$ cat config.mk
export PLATFORM = asap7
export DESIGN_NAME = uart_rx
export DESIGN_NICKNAME = d
export VERILOG_FILES = /design/src/rtl/uart_pkg.sv /design/src/rtl/uart_baud_tick.sv /design/src/rtl/uart_rx.sv
export SDC_FILE = /design/constraint.sdc
export NUM_CORES = 1
export LEC_CHECK = 0
export BUFFER_PORTS_ARGS = -buffer_cell BUFx2_ASAP7_75t_R
export CAP_MARGIN = 20
export CORE_UTILIZATION = 50
export CORNER = BC
export CTS_CLUSTER_DIAMETER = 25
export CTS_CLUSTER_SIZE = 20
export DETAILED_ROUTE_END_ITERATION = 10
export GPL_TIMING_DRIVEN = 0
export PLACE_DENSITY = 0.7
export SLEW_MARGIN = 40
export SYNTH_ARGS = -nofsm -noshare
export SYNTH_HDL_FRONTEND = slang
export SYNTH_SLANG_ARGS = --single-unit
export TNS_END_PERCENT = 10
$ cat constraint.sdc
# times in ps, capacitances in fF
create_clock -name clk -period 220 [get_ports clk]
set_input_delay 22 -clock clk [delete_from_list [all_inputs] [get_ports clk]]
set_output_delay 22 -clock clk [all_outputs]
set_load 0.5 [all_outputs]
$ cat src/rtl/uart_pkg.sv
// uart_pkg: shared UART states, frame constants and baud divisor helper
package uart_pkg;
  typedef enum logic [2:0] {IDLE, START, DATA, STOP, WAIT_IDLE} rx_state_e;
  localparam int OVERSAMPLE = 16;
  localparam int DATA_BITS  = 8;
  function automatic int baud_div(input int clk_freq, input int baud, input int os);
    return clk_freq / (baud * os);
  endfunction
endpackage

$ cat src/rtl/uart_baud_tick.sv
// uart_baud_tick: divides clk down to the 16x oversample tick, held in phase by clear
module uart_baud_tick #(
  parameter int DIV = 325
) (
  input  logic clk,
  input  logic rst,
  input  logic clear,
  output logic tick
);
  localparam int W = DIV > 1 ? $clog2(DIV) : 1;
  logic [W-1:0] pcnt_q, pcnt_d;
  // tick on the last count of each period; clear parks the counter at zero
  always_comb begin
    tick   = !clear && pcnt_q == W'(DIV - 1);
    pcnt_d = (clear || tick) ? '0 : pcnt_q + W'(1);
  end
  // period counter
  always_ff @(posedge clk or negedge rst)
    if (!rst) pcnt_q <= '0;
    else pcnt_q <= pcnt_d;
endmodule

$ cat src/rtl/uart_rx.sv
// uart_rx: 8N1 receiver with 16x oversampling, 3-sample majority vote and framing-error report
module uart_rx
  import uart_pkg::*;
#(
  parameter int CLK_FREQ  = 50000000,
  parameter int BAUD_RATE = 9600,
  parameter int DIV       = baud_div(CLK_FREQ, BAUD_RATE, OVERSAMPLE)
) (
  input  logic                 clk,
  input  logic                 rst,
  input  logic                 rx,
  output logic [DATA_BITS-1:0] rx_dat,
  output logic                 rx_valid,
  output logic                 frame_err,
  output logic                 busy
);
  rx_state_e            state_q, state_d;
  logic [1:0]           sync_q, sync_d;
  logic                 prev_q, prev_d;
  logic [3:0]           scnt_q, scnt_d, scnt_n;
  logic [2:0]           bcnt_q, bcnt_d;
  logic [1:0]           vote_q, vote_d;
  logic [DATA_BITS-1:0] shreg_q, shreg_d, rx_dat_q, rx_dat_d;
  logic                 rx_valid_q, rx_valid_d, frame_err_q, frame_err_d;
  logic                 rxs, tick, bit_v, decide;
  assign rxs = sync_q[1];
  uart_baud_tick #(.DIV(DIV)) u_tick (
    .clk  (clk),
    .rst  (rst),
    .clear(state_q == IDLE || state_q == WAIT_IDLE),
    .tick (tick)
  );
  // next state: edge detect, sample collection, majority decision at sample 9
  always_comb begin
    sync_d      = {sync_q[0], rx};
    prev_d      = rxs;
    state_d     = state_q;
    scnt_d      = scnt_q;
    bcnt_d      = bcnt_q;
    vote_d      = vote_q;
    shreg_d     = shreg_q;
    rx_dat_d    = rx_dat_q;
    rx_valid_d  = 1'b0;
    frame_err_d = 1'b0;
    scnt_n      = scnt_q + 4'd1;
    bit_v       = (vote_q[0] & vote_q[1]) | (vote_q[0] & rxs) | (vote_q[1] & rxs);
    decide      = tick && scnt_n == 4'd9;
    if (state_q == IDLE) begin
      scnt_d  = '0;
      bcnt_d  = '0;
      state_d = (prev_q && !rxs) ? START : IDLE;
    end else if (state_q == WAIT_IDLE) begin
      state_d = rxs ? IDLE : WAIT_IDLE;
    end else if (tick) begin
      scnt_d    = scnt_n;
      vote_d[0] = scnt_n == 4'd7 ? rxs : vote_q[0];
      vote_d[1] = scnt_n == 4'd8 ? rxs : vote_q[1];
    end
    if (decide) begin
      unique case (state_q)
        START: state_d = bit_v ? IDLE : DATA;
        DATA: begin
          shreg_d = {bit_v, shreg_q[DATA_BITS-1:1]};
          bcnt_d  = bcnt_q + 3'd1;
          state_d = bcnt_q == 3'(DATA_BITS - 1) ? STOP : DATA;
        end
        STOP: begin
          rx_valid_d  = bit_v;
          frame_err_d = !bit_v;
          rx_dat_d    = bit_v ? shreg_q : rx_dat_q;
          state_d     = bit_v ? IDLE : WAIT_IDLE;
        end
        default: ;
      endcase
    end
  end
  // state and datapath registers; sync flops reset to the idle line level
  always_ff @(posedge clk or negedge rst)
    if (!rst) begin
      state_q     <= IDLE;
      sync_q      <= 2'b11;
      prev_q      <= 1'b1;
      scnt_q      <= '0;
      bcnt_q      <= '0;
      vote_q      <= '0;
      shreg_q     <= '0;
      rx_dat_q    <= '0;
      rx_valid_q  <= 1'b0;
      frame_err_q <= 1'b0;
    end else begin
      state_q     <= state_d;
      sync_q      <= sync_d;
      prev_q      <= prev_d;
      scnt_q      <= scnt_d;
      bcnt_q      <= bcnt_d;
      vote_q      <= vote_d;
      shreg_q     <= shreg_d;
      rx_dat_q    <= rx_dat_d;
      rx_valid_q  <= rx_valid_d;
      frame_err_q <= frame_err_d;
    end
  assign rx_dat    = rx_dat_q;
  assign rx_valid  = rx_valid_q;
  assign frame_err = frame_err_q;
  assign busy      = state_q != IDLE;
endmodule

==> results.ini, run 1 <==
[layout]
design_area_um2=35.6
area_growth_pct=17.0
num-nets-final=252
antenna_cells=0
drive_gt1_frac=0.232

[worst_hold_path]
holdCritPathClass=input pin to asynchronous set/reset pin

[cts]
clk_latency_ps=40
cts_buffer_depth=2
cts_resized=0
clock_sinks=42
htree_levels=2
cts_tree=done
cts_root_buffer=BUFx2
cts_buffers=5
clk_pin_slew_ps=28

[global_route]
grt_max_degree=43
grt_use_m4=0.0193
grt_pass1_wl_um=798
grt.total_usage=0.0640
grt_use_m2=0.159
busiest_layer=M2
grt_pass1_vias=1681
grtUsagem3=0.119
overflow=0

[synthesis]
synth.most_common_cell=DFFASRHQNx1
syn_inst=185
synth_async_sr_flop_share=1.00
synth_top_area_cell=DFFASRHQNx1
syn_area_um2=30.4
synth.top_cells.by_count=DFFASRHQNx1 (42), INVx1 (22), AND3x1 (21)
yosysSeqAreaShare=0.524
synth_top_cell_area_share=0.524
synth_area_per_cell_um2=0.164
synth-main-ff-cell=DFFASRHQNx1
synth_seq_cells=42
ys.warnings.count=1
ys_top_cells_by_area=DFFASRHQNx1 (52%), AOI21x1 (6.9%), AND3x1 (6.0%)
synthDistinctLibCells=36

[worst_setup_path]
worstPathRequired_ps=247
cp_cell_sequence=OR4x2 -> OR5x1 -> XOR2x2 -> AND2x2
cp-start-kind=register
max_stage_delay_ps=62
critical_path.max_fanout=6
path_class=register to register
slowest_stage=DFFASRHQNx1
critical_path_arrival_ps=226
cp-end-kind=register

[pwr]
switching_share=0.358
seqPwrFrac=0.502
clock_power_share=0.292
p_int_uw=299
p_leak_nw=16.3
powerDensity_nw_per_um2=13100
power_uw=466
combPwrFrac=0.206
p_switching_uw=167
peakVddDrop_v=0.00331

[drt]
wire_per_inst_um=1.51
ant_nets=0
drt_wl_total_um=461
vias=1898
drtIter0Drc=22
drtPass1Iterations=2
vias_per_cell=6.20
drc=0

[floorplan]
fp-row-count=28
pin_count=14
core-area_um2=58.4
fp.dieH_um=9.80
die_area_um2=96.0
start_util=0.521
die_width_um=9.80

[sta]
whs_ps=1.88
setup_viol=0
fin_crit_ps=200
maxSlewHeadroom=0.530
rsz0062_at_grt=false
clock_skew_ps=4.32
fmax_ghz=5.01
final.setup.tns_ps=0
slew_violations=0
tightest_slew_ps=150
post-route-period-util=0.908
hold_viol=0

[status]
status=completed

[flow_run]
cap_viol_max_count=0

[placement]
gp_congestion=0.523
placed_area_um2=34.8
portBuffers=13
dp_hpwl_um=319

==> registers in the layout, indices dropped and copies added, names as in the netlist <==
register,count
frame_err,1
rx_valid,1
rx_dat,8
state_q,3
prev_q,1
bcnt_q,3
shreg_q,8
scnt_q,4
vote_q,2
u_tick.pcnt_q,9
sync_q,2
==> cell usage in the layout, fill, tap and decap left out, types with 3 or more instances in the layout <==
cell / n
AO21x1: 4
AOI21x1: 18
OAI21x1: 3
NAND2x1: 12
OR3x1: 4
AND2x2: 9
BUFx6f: 5
AND4x1: 10
DFFASRHQNx1: 42
BUFx2: 23
OA21x2: 3
INVx1: 22
AND3x1: 21
TIEHIx1: 42
==> path summary, 6_finish.rpt <==
| check | startpoint | slack (ps) | end | depth (start not counted) |
|---|---|---|---|---|
| worst max register to register | u_tick.pcnt_q[0] | 20 | u_tick.pcnt_q[8] | 4 |
| worst max-delay path | u_tick.pcnt_q[0] | 20 | u_tick.pcnt_q[8] | 4 |
| min in group clk | rx | 14 | sync_q[0] | 4 |
| worst min register to register | sync_q[0] | 32 | sync_q[1] | 1 |
| max in group asynchronous | rst | 161 | sync_q[0] | 1 |
| worst min-delay path | rst | 2 | scnt_q[1] | 1 |
==> layer usage <==
layer | wire (um) | part of all wire
M4 | 31 | 0.067
M7 | 0 | 0
M2 | 200 | 0.43
M5 | 8 | 0.017
M3 | 220 | 0.48
M6 | 0 | 0
==> critical path: cells and delay by family (launching register included) <==
family | cells | cell delay (ps)
xor+xnor | 1 | 26
flops | 1 | 62
simple gates | 3 | 97
==> power groups by stage <==
| stage | registers, mW | logic, mW | clock network, mW |
|---|---|---|---|
| after floorplan | 0.235 | 0.0818 | 0 |
| final | 0.234 | 0.0960 | 0.136 |
| after CTS | 0.233 | 0.0954 | 0.140 |
| after global placement | 0.239 | 0.0938 | 0 |
| after global routing | 0.235 | 0.102 | 0.147 |
| after detailed placement | 0.239 | 0.0946 | 0 |
==> cell families after synthesis <==
| group | Yosys count | share of synthesized area |
|---|---|---|
| AOI/OAI and AO/OA | 35 | 0.132 |
| xor gates and xnor gates | 4 | 0.0216 |
| adders and majority gates | 2 | 0.00863 |
| buffers and inverters | 29 | 0.0671 |
| DFF | 42 | 0.524 |
| other | 1 | 0.00144 |
| and+or+nand+nor | 72 | 0.245 |
==> repair_timing <==
item	CTS	global route
hold buffers	2	1
setup buffers	0	0
endpoints found under the hold margin	1	1
==> stage by stage <==
| stage | cells | utilization | setup WS (ps) |
|---|---|---|---|
| 2_1_floorplan | 226 | - | 35.2 |
| 3_3_place_gp | 295 | 0.596 | 27.0 |
| 3_5_place_dp | 295 | 0.596 | 27.1 |
| 4_1_cts | 305 | 0.608 | 21.8 |
| 5_1_grt | 306 | 0.609 | 16.2 |
| 6_report | 306 | 0.609 | 20.2 |
==> cell type report <==
class	count	area, um^2
clock buffers	7	0.510
well taps	56	1.63
repair buffers	16	1.17
flip-flops and latches	42	15.9
clock inverters	1	0.0729
fillers	330	22.8
inverters	22	0.962
tie cells	42	1.84
multi-input cells	113	12.4
plain buffers	7	1.08
No activity file was read; power rests on OpenSTA's default activity.
==> run 2, diff against run 1 <==
PLACE_DENSITY = 0.72   (was 0.7)
==> results.ini, run 2 (synthesis results as in run 1) <==
[status]
status=completed

[worst_setup_path]
critical_path_arrival_ps=224  ; -2 ps
worstPathRequired_ps=248  ; about the same
path_class=register to register
ff2ff_path_depth=5  ; +1
critical_path.max_fanout=10  ; +4
r2r-start=u_tick.pcnt_q[0]
cp-start-kind=register
r2r_end=bcnt_q[2]
cp-end-kind=register
rrSetupSlack_ps=24  ; +4 ps

[worst_hold_path]
holdCritPathClass=input pin to asynchronous set/reset pin

[sta]
clock_skew_ps=4.10  ; -0.219 ps
tightest_slew_ps=145  ; -5.68 ps
hold_viol=0  ; unchanged
fmax_ghz=5.10  ; +1.9%
setup_viol=0  ; unchanged
final.setup.tns_ps=0  ; unchanged
fin_crit_ps=196  ; -3.69 ps
rsz0062_at_grt=false
slew_violations=0  ; unchanged
maxSlewHeadroom=0.548  ; +0.0178
post-route-period-util=0.891  ; -0.0168

[placement]
dp_hpwl_um=331  ; +3.7%
gp_congestion=0.512  ; -2.1%
portBuffers=13  ; unchanged
dpl.cell_count=295  ; unchanged
placed_area_um2=34.8  ; unchanged

[layout]
num-nets-final=252  ; unchanged
fin_cells=306  ; unchanged
mostFrequentLayoutCells=DFFASRHQNx1 (42), TIEHIx1 (42), INVx1 (22)
largest-register=u_tick.pcnt_q
num-fill-cells=303  ; -8.2%
design_area_um2=35.7  ; +0.29%
area_growth_pct=17.4
largest_reg_flops=9  ; unchanged
seqCellArea_um2=15.9  ; unchanged
antenna_cells=0  ; unchanged
multi_input_area_um2=12.4  ; unchanged
drive_gt1_frac=0.232  ; unchanged

[cts]
htree_levels=2  ; unchanged
cts_buffer_depth=2  ; unchanged
clk_latency_ps=40  ; about the same
postCtsSetupBuffers=0  ; unchanged
cts_buffers=5  ; unchanged
clk_pin_slew_ps=29  ; about the same
clock_sinks=42  ; unchanged
cts_tree=done
cts_root_buffer=BUFx2

[pwr]
p_leak_nw=16.4  ; +0.70%
clock_power_share=0.316  ; +0.024
p_switching_uw=171  ; +2.3%
peakVddDrop_v=0.00274  ; -17%
combPwrFrac=0.200  ; -0.006
p_int_uw=311  ; +3.9%
seqPwrFrac=0.484  ; -0.018
power_uw=481  ; +3.3%
powerDensity_nw_per_um2=13500  ; +3.0%
switching_share=0.355  ; -0.00348

[drt]
ant_nets=0  ; unchanged
wire_per_inst_um=1.54  ; +2.0%
vias_per_cell=6.38  ; +2.9%
drtPass1Iterations=2  ; unchanged
drtIter0Drc=64  ; +190%
drc=0  ; unchanged
drt_wl_total_um=470  ; +2.0%
vias=1953  ; +2.9%

[global_route]
grt.total_usage=0.0629  ; -0.00114
grt_pass1_vias=1728  ; +2.8%
grt_max_degree=43  ; unchanged
overflow=0  ; unchanged
grt_pass1_wl_um=793  ; -0.63%

[floorplan]
fp-row-count=28  ; unchanged
pin_count=14  ; unchanged
start_util=0.521  ; unchanged
core-area_um2=58.4  ; unchanged
die_area_um2=96.0  ; unchanged
fp.dieH_um=9.80  ; unchanged
die_width_um=9.80  ; unchanged

[flow_run]
cap_viol_max_count=0  ; unchanged

==> run 2: cell count changes in the layout (fill, tap and decap cells not counted) <==
cell,previous run,this run
INVx3,1,2
BUFx2,23,21
BUFx8,0,1
==> run 2: worst max-delay path by stage <==
stage                     depth (start not counted)  slack, ps          endpoint             start
final                                             5         24         bcnt_q[2]  u_tick.pcnt_q[0]
after global routing                              5         19         bcnt_q[2]  u_tick.pcnt_q[0]
after CTS                                         5         25         bcnt_q[2]  u_tick.pcnt_q[0]
after detailed placement                          5         29         bcnt_q[2]  u_tick.pcnt_q[0]
after global placement                            4         29  u_tick.pcnt_q[8]  u_tick.pcnt_q[0]
after floorplan                                   4         35  u_tick.pcnt_q[8]  u_tick.pcnt_q[0]
==> run 2: power groups by stage <==
stage                     registers [mW]  clock network [mW]  logic (mW)
after floorplan                    0.235                   0      0.0818
after global placement             0.239                   0      0.0933
after detailed placement           0.239                   0      0.0947
after CTS                          0.233               0.154      0.0959
after global routing               0.235               0.160       0.101
final                              0.233               0.152      0.0964
==> run 2: critical path, cell delays in order (launching register included) <==
cell and delay, ps:
DFFASRHQNx1 60, AND4x1 30, AND4x2 40, BUFx12f 20, AND4x1 21, AO21x2 12
==> run 2: layout make-up <==
class	count	share of cell area
Inverter	22	0.0270
Tap cell	56	0.0458
Buffer	7	0.0302
Sequential cell	42	0.446
Clock buffer	6	0.0151
Multi-Input combinational cell	113	0.347
Tie cell	42	0.0515
Clock inverter	2	0.00409
Timing Repair Buffer	16	0.0327
==> run 2: repair_timing <==
action                    CTS  global route
gates resized for setup     0             0
hold buffers                2             1
hold endpoints to repair    1             1
==> run 2: routing by layer <==
layer	GRT usage	wire, um	share of wire	up-vias
M4	0.0184	31	0.066	14
M6	0	0	0	0
M1	-	-	-	723
M3	0.123	239	0.51	89
M7	0	0	0	-
M5	0.0166	10	0.021	0
M2	0.150	189	0.40	1127
==> run 2: per-stage QoR <==
stage / setup WS [ps] / hold WS (ps) / util
final: 23.9 / 1.59 / 0.611
after global routing: 19.2 / 3.79 / 0.611
after CTS: 25.0 / 1.17 / 0.610
after detailed placement: 28.8 / 23.1 / 0.596
after global placement: 28.9 / 23.1 / 0.596
after floorplan: 35.2 / -3.79 / -
==> run 3, diff against run 2 <==
BUFFER_PORTS_ARGS = -buffer_cell BUFx4_ASAP7_75t_R   (was -buffer_cell BUFx2_ASAP7_75t_R)
GPL_ROUTABILITY_DRIVEN = 0   (was default)
==> results.ini, run 3 (synthesis results as in run 1) <==
[worst_setup_path]
critical_path.max_fanout=10  ; unchanged
ff2ff_path_depth=5  ; unchanged
path_class=register to register
r2r_end=bcnt_q[2]
r2r-start=u_tick.pcnt_q[0]
rrSetupSlack_ps=23  ; about the same
cp-end-kind=register
worstPathRequired_ps=247  ; about the same
cp-start-kind=register
critical_path_arrival_ps=223  ; about the same

[flow_run]
cap_viol_max_count=0  ; unchanged

[global_route]
overflow=0  ; unchanged
grt_pass1_wl_um=787  ; -0.76%
grt_use_m4=0.0197  ; +0.00126
grtUsagem3=0.125  ; +0.00193
grt_max_degree=43  ; unchanged
grt.total_usage=0.0627  ; -0.000190
grt_use_m2=0.146  ; -0.00388
busiest_layer=M2
grt_pass1_vias=1696  ; -1.9%

[floorplan]
pin_count=14  ; unchanged
die_area_um2=96.0  ; unchanged
start_util=0.521  ; unchanged
die_width_um=9.80  ; unchanged
fp-row-count=28  ; unchanged
fp.dieH_um=9.80  ; unchanged
core-area_um2=58.4  ; unchanged

[cts]
cts_root_buffer=BUFx2
postCtsSetupBuffers=0  ; unchanged
cts_buffers=5  ; unchanged
cts_resized=0  ; unchanged
clk_latency_ps=39  ; about the same
clock_sinks=42  ; unchanged
clk_pin_slew_ps=26  ; -3 ps
htree_levels=2  ; unchanged
cts_buffer_depth=2  ; unchanged
cts_tree=done

[pwr]
powerDensity_nw_per_um2=13000  ; -3.8%
peakVddDrop_v=0.00263  ; -4.0%
p_leak_nw=16.8  ; +2.6%

[drt]
drtIter0Drc=51  ; -20%
vias=1886  ; -3.4%
drt_wl_total_um=468  ; -0.43%
ant_nets=0  ; unchanged
vias_per_cell=6.20  ; -2.8%
drc=0  ; unchanged
drtPass1Iterations=3  ; +1
wire_per_inst_um=1.54  ; +0.23%

[sta]
finalWorstSetupSlack_ps=23.4  ; -0.466 ps
tightest_slew_ps=79.0  ; -65.7 ps
setup_viol=0  ; unchanged
slew_violations=0  ; unchanged
fin_crit_ps=197  ; +0.466 ps
final.setup.tns_ps=0  ; unchanged
rsz0062_at_grt=false
clock_skew_ps=3.64  ; -0.456 ps
fmax_ghz=5.09  ; -0.24%
maxSlewHeadroom=0.753  ; +0.205
post-route-period-util=0.893  ; +0.00212
hold_viol=0  ; unchanged

[layout]
mostFrequentLayoutCells=DFFASRHQNx1 (42), TIEHIx1 (42), INVx1 (22)
largest-register=u_tick.pcnt_q
postLayoutCoreUtil=0.615  ; +0.00400
num-nets-final=252  ; unchanged
largest_reg_flops=9  ; unchanged
drive_gt1_frac=0.226  ; -0.00619
antenna_cells=0  ; unchanged
num-fill-cells=312  ; +3.0%
design_area_um2=35.9  ; +0.65%
area_growth_pct=18.1

[placement]
portBuffers=13  ; unchanged
dp_hpwl_um=331  ; about the same
placed_area_um2=35.2  ; +1.1%
dp_slack_ps=28.8  ; +0.0711 ps

[status]
status=completed

[worst_hold_path]
holdCritPathClass=input pin to asynchronous set/reset pin

==> run 3: cell types whose count changed in the layout (fill, tap and decap cells not counted), sizes merged <==
cell and delta:
INV -2
==> run 3: how the worst max path moves through the flow <==
stage	start	depth (start not counted)	slack [ps]	end
2_1_floorplan	u_tick.pcnt_q[0]	4	35	u_tick.pcnt_q[8]
3_3_place_gp	u_tick.pcnt_q[0]	4	29	u_tick.pcnt_q[8]
3_5_place_dp	u_tick.pcnt_q[0]	4	29	u_tick.pcnt_q[8]
4_1_cts	u_tick.pcnt_q[0]	5	24	bcnt_q[2]
5_1_grt	u_tick.pcnt_q[0]	5	19	bcnt_q[2]
6_report	u_tick.pcnt_q[0]	5	23	bcnt_q[2]
==> run 3: metrics by stage <==
stage	power [mW]	hold slack (ps)	cells
after floorplan	0.317	-3.79	226
after global placement	0.333	28.3	295
after detailed placement	0.334	28.3	295
after CTS	0.468	6.04	304
after global routing	0.482	4.30	304
final	0.466	4.57	304
==> run 3: worst max-delay path: stages (launching register included) <==
cell	delay (ps)
DFFASRHQNx1	60
AND4x1	30
AND4x2	40
BUFx12f	20
AND4x1	21
AO21x2	12
==> run 3: metal layers <==
layer	wire, um	up-vias
M1	-	721
M2	194	1082
M3	240	70
M4	23	13
M5	9	0
M6	0	0
M7	0	-
==> run 3: where the power goes <==
group | leakage (nW) | internal, mW | switching [mW]
Clock | 0.370 | 0.0513 | 0.0842
Sequential | 4.32 | 0.204 | 0.0291
Combinational | 12.2 | 0.0518 | 0.0462
==> run 3: cell type report <==
cell class	count	area [um^2]	area share
buffer	7	1.08	0.0300
clock buffer	6	0.539	0.0150
inverter	22	0.962	0.0268
multi-input combinational	113	12.4	0.345
sequential	42	15.9	0.443
tap	56	1.63	0.0455
tie	42	1.84	0.0512
timing repair buffer	16	1.55	0.0430
==> run 3: what timing repair did <==
item,in CTS,in global routing
hold buffers,3,0
hold endpoints to repair,40,0
setup endpoints to repair,0,0
